$ cat config.mk
export PLATFORM = asap7
export DESIGN_NAME = id_ex_stage_reg
export DESIGN_NICKNAME = d
export VERILOG_FILES = /design/src/rtl/id_ex_stage_reg.sv
export SDC_FILE = /design/constraint.sdc
export NUM_CORES = 1
export LEC_CHECK = 0
export ABC_CLOCK_PERIOD_IN_PS = 460
export BUFFER_PORTS_ARGS = -buffer_cell BUFx2_ASAP7_75t_R
export CORE_AREA = 1.2 1.2 21.7 21.9
export CORNER = TC
export CTS_BUF_LIST = BUFx4_ASAP7_75t_R BUFx8_ASAP7_75t_R
export DETAILED_ROUTE_END_ITERATION = 12
export DIE_AREA = 0 0 22.9 23.1
export GPL_TIMING_DRIVEN = 0
export PLACE_DENSITY = 0.76
export SLEW_MARGIN = 0
export SYNTH_ARGS = -nofsm -noshare
export SYNTH_HDL_FRONTEND = slang
export SYNTH_SLANG_ARGS = --single-unit
$ cat constraint.sdc
# times in ps, capacitances in fF
create_clock -name clk -period 460 [get_ports clk]
set_clock_uncertainty 20 [all_clocks]
set_input_delay 92 -clock clk [delete_from_list [all_inputs] [get_ports clk]]
set_output_delay 92 -clock clk [all_outputs]
set_load 2 [all_outputs]
$ cat src/rtl/id_ex_stage_reg.sv
// ID/EX pipeline register with load-use hazard detection, flush/hold handling
// and a saturating load-use stall counter.
// Optional build macro: ID_EX_WB_BYPASS_EN -- when defined, operand data being
// captured takes the writeback value if writeback targets the same register in
// the same cycle (register-file write/read collision). When undefined the wb_*
// ports are present but ignored.
module id_ex_stage_reg #(
   parameter int BUS_DATA_WIDTH  = 64,
   parameter int ALUOP_WIDTH     = 5,
   parameter int STALL_CNT_WIDTH = 32
) (
   input  logic                       clk,
   input  logic                       reset,
   input  logic                       flush,
   input  logic                       ex_hold,
   input  logic                       id_valid,
   input  logic [4:0]                 id_rs1,
   input  logic [4:0]                 id_rs2,
   input  logic [4:0]                 id_rd,
   input  logic                       id_reg_write,
   input  logic                       id_mem_read,
   input  logic                       id_mem_write,
   input  logic [ALUOP_WIDTH-1:0]     id_alu_op,
   input  logic [BUS_DATA_WIDTH-1:0]  id_rs1_data,
   input  logic [BUS_DATA_WIDTH-1:0]  id_rs2_data,
   input  logic [BUS_DATA_WIDTH-1:0]  id_imm,
   input  logic [BUS_DATA_WIDTH-1:0]  id_pc,
   input  logic                       wb_reg_write,
   input  logic [4:0]                 wb_rd,
   input  logic [BUS_DATA_WIDTH-1:0]  wb_data,
   output logic                       id_stall,
   output logic                       ex_valid,
   output logic [4:0]                 ex_rs1,
   output logic [4:0]                 ex_rs2,
   output logic [4:0]                 ex_rd,
   output logic                       ex_reg_write,
   output logic                       ex_mem_read,
   output logic                       ex_mem_write,
   output logic [ALUOP_WIDTH-1:0]     ex_alu_op,
   output logic [BUS_DATA_WIDTH-1:0]  ex_rs1_data,
   output logic [BUS_DATA_WIDTH-1:0]  ex_rs2_data,
   output logic [BUS_DATA_WIDTH-1:0]  ex_imm,
   output logic [BUS_DATA_WIDTH-1:0]  ex_pc,
   output logic [STALL_CNT_WIDTH-1:0] load_use_stalls
);

   // Saturating increment: the stall counter sticks at all-ones.
   function automatic logic [STALL_CNT_WIDTH-1:0] sat_inc(
      input logic [STALL_CNT_WIDTH-1:0] v
   );
      if (&v)
         return v;
      else
         return v + {{(STALL_CNT_WIDTH-1){1'b0}}, 1'b1};
   endfunction

   logic                      hazard;
   logic                      count_stall;
   logic [BUS_DATA_WIDTH-1:0] rs1_data_cap;
   logic [BUS_DATA_WIDTH-1:0] rs2_data_cap;

   // A load in EX whose (non-zero) destination is read by the decode
   // instruction cannot be forwarded in time; decode must wait one cycle.
   assign hazard = ex_valid & ex_mem_read & (ex_rd != 5'd0) & id_valid &
                   ((ex_rd == id_rs1) | (ex_rd == id_rs2));

   // A flush discards the decode instruction, so there is nothing to hold.
   assign id_stall = !flush & (ex_hold | hazard);

   // Stalls are counted only on edges where the bubble is actually inserted.
   assign count_stall = hazard & !flush & !ex_hold;

`ifdef ID_EX_WB_BYPASS_EN
   // Writeback lands in the register file on the same edge decode reads it,
   // so steer the in-flight writeback value into the captured operands.
   always_comb begin
      rs1_data_cap = id_rs1_data;
      rs2_data_cap = id_rs2_data;
      if (wb_reg_write && (wb_rd != 5'd0) && (wb_rd == id_rs1))
         rs1_data_cap = wb_data;
      if (wb_reg_write && (wb_rd != 5'd0) && (wb_rd == id_rs2))
         rs2_data_cap = wb_data;
   end
`else
   logic unused_wb;
   assign unused_wb    = ^{wb_reg_write, wb_rd, wb_data};
   assign rs1_data_cap = id_rs1_data;
   assign rs2_data_cap = id_rs2_data;
`endif

   // ---- ID -> EX stage boundary ----
   // Priority: reset, flush bubble, hold, hazard bubble, empty-decode bubble,
   // capture. Bubbles zero every field so ex_rd/ex_rs* never match forwarding.
   always_ff @(posedge clk) begin
      if (reset || flush || (!ex_hold && (hazard || !id_valid))) begin
         ex_valid     <= 1'b0;
         ex_rs1       <= '0;
         ex_rs2       <= '0;
         ex_rd        <= '0;
         ex_reg_write <= 1'b0;
         ex_mem_read  <= 1'b0;
         ex_mem_write <= 1'b0;
         ex_alu_op    <= '0;
         ex_rs1_data  <= '0;
         ex_rs2_data  <= '0;
         ex_imm       <= '0;
         ex_pc        <= '0;
      end else if (!ex_hold) begin
         ex_valid     <= 1'b1;
         ex_rs1       <= id_rs1;
         ex_rs2       <= id_rs2;
         ex_rd        <= id_rd;
         ex_reg_write <= id_reg_write;
         ex_mem_read  <= id_mem_read;
         ex_mem_write <= id_mem_write;
         ex_alu_op    <= id_alu_op;
         ex_rs1_data  <= rs1_data_cap;
         ex_rs2_data  <= rs2_data_cap;
         ex_imm       <= id_imm;
         ex_pc        <= id_pc;
      end
   end

   // Load-use stall counter, saturating.
   always_ff @(posedge clk) begin
      if (reset)
         load_use_stalls <= '0;
      else if (count_stall)
         load_use_stalls <= sat_inc(load_use_stalls);
   end

endmodule

==> metrics.txt, run 1 <==
result of the run=finished, final reports clean; maximum number of pins on one net before global-route repair=12; final cell count without fillers=~2,200; layout net count=about 2,400; distinct cell type count of the synthesized netlist=27; Final Setup Violations=0; number of nets still failing antenna checks after routing=0; highest attainable clock frequency=roughly 2200 MHz; GRT Util Overall=approximately an eighth; final routed wire length divided by cell count=~2.5 µm; gpl congestion=approximately 0.61; leakage power total=237.1 nW; worst setup path endpoint=id_stall; Bufs on Longest Clock Path=3; Slew Limit Fails=0; Detailed Route Iter0 Violations=around 300; YS warnings=1; Synth area leaders=DFFHQNx1 (49%), OA211x2 (19%), OR2x2 (14%), INVx1 (7.5%), BUFx2 (4.0%); critical path data required time=348 ps; fraction of the mapped netlist area in adder cells=0%; CTS buffer count=39; combined area of all synthesized cells=183.9 µm²; post-detailed-route DRC marker count=0; launching element of the worst setup path=ex_rd[0]$_SDFFE_PP0N_; count of endpoints failing hold in the final timing report=0; utilization after layout=~58%; hold path depth=3; Compound-Gate Fraction of Synth Area=about a fifth; kind of start point of the critical path=flop; Final Critical Period=447.3 ps; via/cell ratio=a little under 7; most frequently used cell type in the post-synthesis netlist=INVx1; die width=22.90 µm; proportion of synthesized chip area in sequential cells=between 40 and 50%; overall die area=529.0 µm²; number of instances in the synthesized netlist=roughly 1,400; Arrival @ worst endpoint=335 ps; Worst-Margin Slew=59.40 ps; overall overflow remaining after global route=0; share of cells above drive strength 1=65.87%; DPL Wire Length=approximately 4500 µm; dominant synthesized flop cell=DFFHQNx1; largest fanout on the critical path=4; initial standard-cell utilization of the core=between 40% and 50%; simple-gate share of the synthesized area=16.57%; core area=418.9 µm²; total power density per cell area=a little over 7000 nW/µm²; endpoint type of the worst setup path=output port; number of cells after detailed placement=2,168; HP Start=id_pc[28]; startpoint of the most critical register-to-register path=ex_rd[0]$_SDFFE_PP0N_; net count of the mapped netlist=approximately 1,800; proportion of register bits with asynchronous set or reset after synthesis=0%; num rows=76; Total Neg Setup Slack=0 ps; combinational share of power=13.2%; Power Internal=1.334 mW; worst vdd rail ir drop=2.588 mV; net switching power=0.3975 mW; detailed-route via count=~15,000; number of ports placed on the die boundary=about 670; Tcrit/Tclk final=97.25%; setup repair after global routing missed its margin=true; most numerous cell types in the synthesized netlist=INVx1 (316), DFFHQNx1 (312), OA211x2 (295); total length of routed wires=about 5500 µm; # fillers=~2,200; clock-pin slew of the registers on the worst-case setup and hold paths=approximately 16 ps; area delta synth->final=31.38%; final std cell area, no fill=about 240 µm²; Worst slew margin=81.44%; vias in the first global route=14,560; instance area at placement=~230 µm²; number of max-capacitance violations reported=0; worst setup path class=reg2out; portion of synthesized cell area occupied by the leading cell type=about 50%; combinational family with the most area after synthesis=compound AO/OA/AOI/OAI gates; clock insertion delay at the later pin of the skew report=around 100 ps; clock tree from TritonCTS=done; total clock sinks=between 300 and 400; CTS H-Tree Depth=2; number of cells on the worst reg-to-reg path=9; sequential power share=roughly 49%; R2R setup slack=about 35 ps; Port Buffers=around 600; Crit Reg-Reg Endpoint=ex_rs2_data[6]$_SDFFE_PP0N_; share of the synthesized netlist area taken by xor and xnor gates=around 1.0%; largest area contributor in the netlist=DFFHQNx1; switching fraction of total power=between 20% and 30%; first-pass GRT wire length=8090 µm; pre-CTS setup slack=-2.537 ps; area used by sequential logic in the layout=~91 µm²; DR pass1 iterations=6; diode insertion count for antenna repair=0; flip-flop and latch count after synthesis=312; Worst Setup Slack, final=12.67 ps; Die Y=~23 µm; total area of multi-input combinational cells=71.50 µm²; Syn Area/Cell=0.1295 µm²; class of the tightest hold or removal check=in2reg; CTS Root Buffer Type=BUFx4; clock share of power=roughly 38%
-- power groups by stage --
stage	Clock (mW)	Sequential, mW	Combinational [mW]
after floorplan	0	0.870	0.137
after global placement	0	0.871	0.226
after detailed placement	0	0.871	0.228
after CTS	0.661	0.847	0.229
after global routing	0.690	0.846	0.239
final	0.657	0.846	0.229
-- timing repair --
item,4_1_cts,5_1_grt
resized for setup,0,1
setup buffers,0,3
hold endpoints to repair,0,1
hold buffers,0,1
endpoints found under the setup margin,0,1
-- through the flow --
stage          hold slack, ps  power, mW
6_report                23.35      1.732
5_1_grt                 13.77      1.775
4_1_cts                 1.130      1.736
3_5_place_dp            36.68      1.099
3_3_place_gp            35.83      1.097
2_1_floorplan           34.60      1.007
-- state kept, by name, indices dropped and copies added (netlist names) --
name / count
ex_alu_op: 5
ex_imm: 64
ex_mem_read: 1
ex_mem_write: 1
ex_pc: 64
ex_rd: 5
ex_reg_write: 1
ex_rs1: 5
ex_rs1_data: 64
ex_rs2: 5
ex_rs2_data: 64
ex_valid: 1
load_use_stalls: 32
-- logic make-up (layout without fill, tap and decap cells) --
group / after synthesis / in the layout
AOI/OAI and AO/OA: 337 / 337
buffers and inverters: 419 / 1085
xor gates and xnor gates: 12 / 12
DFF: 312 / 312
and+or+nand+nor: 340 / 340
-- cells in the final DEF, fill, tap and decap left out --
cell type	synthesis	final
BUFx6f	1	1
AND4x1	2	2
INVx2	0	5
XNOR2x2	12	12
BUFx2	100	696
AOI211x1	3	3
AOI21x1	4	4
INVx1	316	316
AOI221x1	2	2
BUFx3	2	6
OR4x2	2	2
AND2x2	2	2
BUFx8	0	42
BUFx4	0	15
AND3x1	5	5
AND3x2	1	1
NAND2x1	3	3
OR4x1	11	11
INVx4	0	1
OAI21x1	10	10
AND5x1	1	1
OR2x2	284	284
AO21x1	15	15
OR3x2	1	1
OA21x2	8	8
NOR3x1	3	3
DFFHQNx1	312	312
OR5x1	7	7
OA211x2	295	295
OR3x1	10	10
NOR2x1	8	8
INVx3	0	3
-- cell type report --
| class | instances | share of cell area, % |
|---|---|---|
| Sequential cell | 312 | 37.65 |
| Multi-Input combinational cell | 689 | 29.59 |
| Timing Repair Buffer | 600 | 18.13 |
| Inverter | 316 | 5.720 |
| Clock buffer | 57 | 3.675 |
| Buffer | 103 | 3.150 |
| Tap cell | 152 | 1.834 |
| Clock inverter | 9 | 0.2474 |
-- worst max-delay path, cell delays in order, from the launching register on --
cell and delay (ps):
DFFHQNx1 66, XNOR2x2 41, OR5x1 59, AO21x1 32
AOI21x1 14, BUFx3 22
-- routing by layer --
layer / global-route usage (%) / wire [µm]
M7: 0 / 0
M6: 0 / 0
M5: 7.569 / 619
M4: 7.858 / 862
M3: 21.38 / 2284
M2: 23.41 / 1773
-- worst min-delay path by stage --
stage | end | slack, ps
2_1_floorplan | load_use_stalls[31]$_SDFFE_PP0P_ | 35
3_3_place_gp | load_use_stalls[31]$_SDFFE_PP0P_ | 36
3_5_place_dp | load_use_stalls[31]$_SDFFE_PP0P_ | 37
4_1_cts | load_use_stalls[30]$_SDFFE_PP0P_ | 1
5_1_grt | ex_imm[13]$_SDFFE_PP0N_ | 14
6_report | ex_pc[28]$_SDFFE_PP0N_ | 23
Note: power is estimated with default switching activity, not from simulation.
==> run 2: changes to the inputs <==
==> config.mk (replaced) <==
export PLATFORM = asap7
export DESIGN_NAME = id_ex_stage_reg
export DESIGN_NICKNAME = d
export VERILOG_FILES = /design/src/rtl/id_ex_stage_reg.sv
export SDC_FILE = /design/constraint.sdc
export NUM_CORES = 1
export LEC_CHECK = 0
export ABC_AREA = 1
export ABC_CLOCK_PERIOD_IN_PS = 420
export BUFFER_PORTS_ARGS = -buffer_cell BUFx2_ASAP7_75t_R
export CORE_MARGIN = 1.2
export CORE_UTILIZATION = 54
export CORNER = TC
export CTS_BUF_LIST = BUFx4_ASAP7_75t_R BUFx8_ASAP7_75t_R
export DETAILED_ROUTE_END_ITERATION = 12
export PLACE_DENSITY = 0.84
export SLEW_MARGIN = 0
export SYNTH_ARGS = -nofsm -noshare
export SYNTH_HDL_FRONTEND = slang
export SYNTH_SLANG_ARGS = --single-unit
==> constraint.sdc (replaced) <==
# times in ps, capacitances in fF
create_clock -name clk -period 420 [get_ports clk]
set_clock_uncertainty 20 [all_clocks]
set_input_delay 84 -clock clk [delete_from_list [all_inputs] [get_ports clk]]
set_output_delay 84 -clock clk [all_outputs]
set_load 2 [all_outputs]
==> run 2 against run 1 <==
  * Final area grew 31%
  * Largest cell class is now multi-input combinational cells
  * Flip-flop and latch count is the same
  * Worst setup slack gained 2.7 ps
  * Sequential power grew 11%
  * Sequential share of layout area shrank 8.8 points
  * Core utilization grew 7.7 points
  * Routed wire length grew 7.5%
==> metrics.txt, run 2 <==
CTS H-Tree Depth=2 (unchanged); clock share of power=35.9% (was 37.9%); Power Internal=1.532 mW (was 1.334 mW); post-detailed-route DRC marker count=0 (unchanged); Slew Limit Fails=0 (unchanged); vias in the first global route=16,790 (was 14,560); switching fraction of total power=27.37% (was 22.95%); YS warnings=1 (unchanged); number of instances in the synthesized netlist=1,833 (was 1,420); CTS buffer count=39 (unchanged); via/cell ratio=6.751 (was 6.853); detailed-route via count=17,380 (was 15,340); flip-flop and latch count after synthesis=312 (unchanged); critical-path cell list=XNOR2x2, NOR2x1, NAND3x1, AOI21x1, BUFx3, OA21x2, BUFx2 (was XNOR2x2, OR5x1, AO21x1, AOI21x1, BUFx3); Worst slew margin=27.51% (was 81.44%); worst setup path class=reg2out (unchanged); net switching power=0.5774 mW (was 0.3975 mW); clock tree from TritonCTS=done (unchanged); post-cts repair resize count=0 (unchanged); kind of cell adding the most delay to the critical path=flip-flops (unchanged); combinational share of power=19.7% (was 13.2%); core area=483.0 µm² (was 418.9 µm²); hold slack=19.07 ps (was 23.35 ps); most numerous cell types in the synthesized netlist=NOR2x1 (322), INVx1 (315), DFFHQNx1 (312) (was INVx1 (316), DFFHQNx1 (312), OA211x2 (295)); total clock sinks=312 (unchanged); critical path data required time=316 ps (was 348 ps); M4 routed WL=827 µm (was 862 µm); utilization after layout=65.38% (was 57.69%); class of the tightest hold or removal check=in2reg (unchanged); overall overflow remaining after global route=0 (unchanged); Detailed Route Iter0 Violations=327 (was 303); die width=24.53 µm (was 22.90 µm); CTS Root Buffer Type=BUFx8 (was BUFx4); portion of synthesized cell area occupied by the leading cell type=34.41% (was 49.47%); proportion of synthesized chip area in sequential cells=34.41% (was 49.47%); number of ports placed on the die boundary=667 (unchanged); maximum number of pins on one net before global-route repair=94 (was 12); worst vdd rail ir drop=5.618 mV (was 2.588 mV); Synth area leaders=DFFHQNx1 (34%), NOR3x2 (22%), NOR2x1 (11%), AO21x1 (9.3%), INVx1 (5.2%) (was DFFHQNx1 (49%), OA211x2 (19%), OR2x2 (14%), INVx1 (7.5%), BUFx2 (4.0%)); hold_buf cts=0 (unchanged); endpoint type of the worst setup path=output port (unchanged); setup repair after global routing missed its margin=false (was true); Total Neg Setup Slack=0 ps (unchanged); Arrival @ worst endpoint=301 ps (was 335 ps); first-pass GRT wire length=9190 µm (was 8090 µm); proportion of register bits with asynchronous set or reset after synthesis=0% (unchanged); clock insertion delay at the later pin of the skew report=84 ps (was 100 ps); total power density per cell area=6681 nW/µm² (was 7168 nW/µm²); most common cell after layout, fill and taps aside=BUFx2 (unchanged); sequential power share=44.4% (was 48.9%); result of the run=finished, final reports clean (unchanged); overall die area=601.6 µm² (was 529.0 µm²); CP max-delay cell=DFFHQNx1 (unchanged); number of nets still failing antenna checks after routing=0 (unchanged); Die Y=24.53 µm (was 23.10 µm); largest area contributor in the netlist=DFFHQNx1 (unchanged); layout net count=2,741 (was 2,415); kind of start point of the critical path=flop (unchanged); share of cells above drive strength 1=40.30% (was 65.87%); GRT Util Overall=11.73% (was 12.08%); most frequently used cell type in the post-synthesis netlist=NOR2x1 (was INVx1); top library cells by usage in the layout, fill and taps aside=BUFx2 (595), NOR2x1 (322), INVx1 (315) (was BUFx2 (696), INVx1 (316), DFFHQNx1 (312)); gpl congestion=0.6027 (was 0.6135); initial standard-cell utilization of the core=54.74% (was 43.91%); Port Buffers=596 (unchanged); Syn Area/Cell=0.1443 µm² (was 0.1295 µm²); Worst-Margin Slew=232.0 ps (was 59.40 ps); count of endpoints failing hold in the final timing report=0 (unchanged); DPL Wire Length=4602 µm (was 4458 µm); clock-pin slew of the registers on the worst-case setup and hold paths=15 ps (was 16 ps); combined area of all synthesized cells=264.4 µm² (was 183.9 µm²); area delta synth->final=19.43% (was 31.38%); final routed wire length divided by cell count=2.315 µm (was 2.475 µm); highest attainable clock frequency=roughly 2500 MHz; leakage power total=252.4 nW (was 237.1 nW); Tcrit/Tclk final=96.35%; M2 wire length=1981 µm (was 1773 µm); total length of routed wires=5958 µm (was 5540 µm); M3 wirelength from detailed routing=2662 µm (was 2284 µm); largest fanout on the critical path=4 (unchanged); num rows=81 (was 76); # fillers=2,064 (was 2,167); longest individual stage delay on the worst path=69 ps (was 66 ps); distinct cell type count of the synthesized netlist=29 (was 27); net count of the mapped netlist=2,187 (was 1,774); buffers and inverters on the worst path=2 (was 1); Final Setup Violations=0 (unchanged); Bufs on Longest Clock Path=3 (unchanged); Final Critical Period=between 400 and 500 ps; number of max-capacitance violations reported=0 (unchanged); diode insertion count for antenna repair=0 (unchanged); dominant synthesized flop cell=DFFHQNx1 (unchanged); DR pass1 iterations=4 (was 6)
run 2: cell count changes in the layout (fill, tap and decap cells not counted), sizes merged, moves of 22 or more:
cell and change:
OAI21 +22, NAND2 +37, XOR2 +24, AOI21 +31, BUF -49, NOR2 +317
OA211 -295, NOR3 +280, OR2 -284, AO21 +267
run 2: logic make-up (layout without fill, tap and decap cells):
logic type	after synthesis	after routing	share of synthesized area [%]
buffers and inverters	459	1038	10.54
xor gates and xnor gates	32	32	1.941
DFF	312	312	34.41
and+or+nand+nor	679	679	40.72
AOI/OAI and AO/OA	351	351	12.39
run 2: worst reg2reg max path: cells and delay by family (launching register included):
kind                   cells  stage delay, ps
DFF                        1              72
AOI/OAI and AO/OA          1              13
and+or+nand+nor            7             194
buffers and inverters      1              39
run 2: layer usage:
metal  GRT usage [%]  vias up  part of all wire [%]
M7                 0        -                     0
M6                 0        0                     0
M5             5.563        0                   8.2
M4             6.209      421                    14
M3             21.94     1193                    45
M2             24.32     9104                    33
M1                 -     6659                     -
run 2: what timing repair did:
item / CTS / global route
gates cloned: 0 / 0
pin swaps: 0 / 3
endpoints found under the setup margin: 1 / 1
setup buffers: 4 / 1
run 2: cell type report:
class	instances	area, µm²	area share, %
Multi-Input combinational cell	1062	145.6	46.11
Timing Repair Buffer	648	50.14	15.88
Clock inverter	3	0.1750	0.05540
Sequential cell	312	90.98	28.81
Inverter	324	14.30	4.529
Tap cell	162	4.724	1.496
Clock buffer	63	9.856	3.121
run 2: metrics by stage:
| step | worst slack, ps | total power, mW | std cells | instance area (µm²) |
|---|---|---|---|---|
| floorplan | 86.72 | 1.279 | 1833 | 264.4 |
| global placement | 54.83 | 1.373 | 2503 | 305.3 |
| detailed placement | 52.59 | 1.378 | 2503 | 305.3 |
| CTS | 0.9484 | 2.117 | 2573 | 315.7 |
| global route | 2.918 | 2.164 | 2574 | 315.8 |
| finish | 15.32 | 2.110 | 2574 | 315.8 |
run 2: path summary, 6_finish.rpt:
kind	startpoint	endpoint	slack, ps	cells past startpoint
setup / recovery	ex_rd[1]$_SDFFE_PP0N_	id_stall	15	7
hold / removal	reset	load_use_stalls[21]$_SDFFE_PP0P_	19	4
setup reg to reg	load_use_stalls[0]$_SDFFE_PP0P_	load_use_stalls[6]$_SDFFE_PP0P_	65	9
hold reg to reg	load_use_stalls[31]$_SDFFE_PP0P_	load_use_stalls[31]$_SDFFE_PP0P_	41	1
run 2: power by group through the flow:
stage | Clock (mW) | Combinational, mW | Sequential, mW
after floorplan | 0 | 0.319 | 0.960
after global placement | 0 | 0.411 | 0.962
after detailed placement | 0 | 0.415 | 0.963
after CTS | 0.763 | 0.417 | 0.937
after global routing | 0.794 | 0.433 | 0.937
final | 0.757 | 0.416 | 0.936
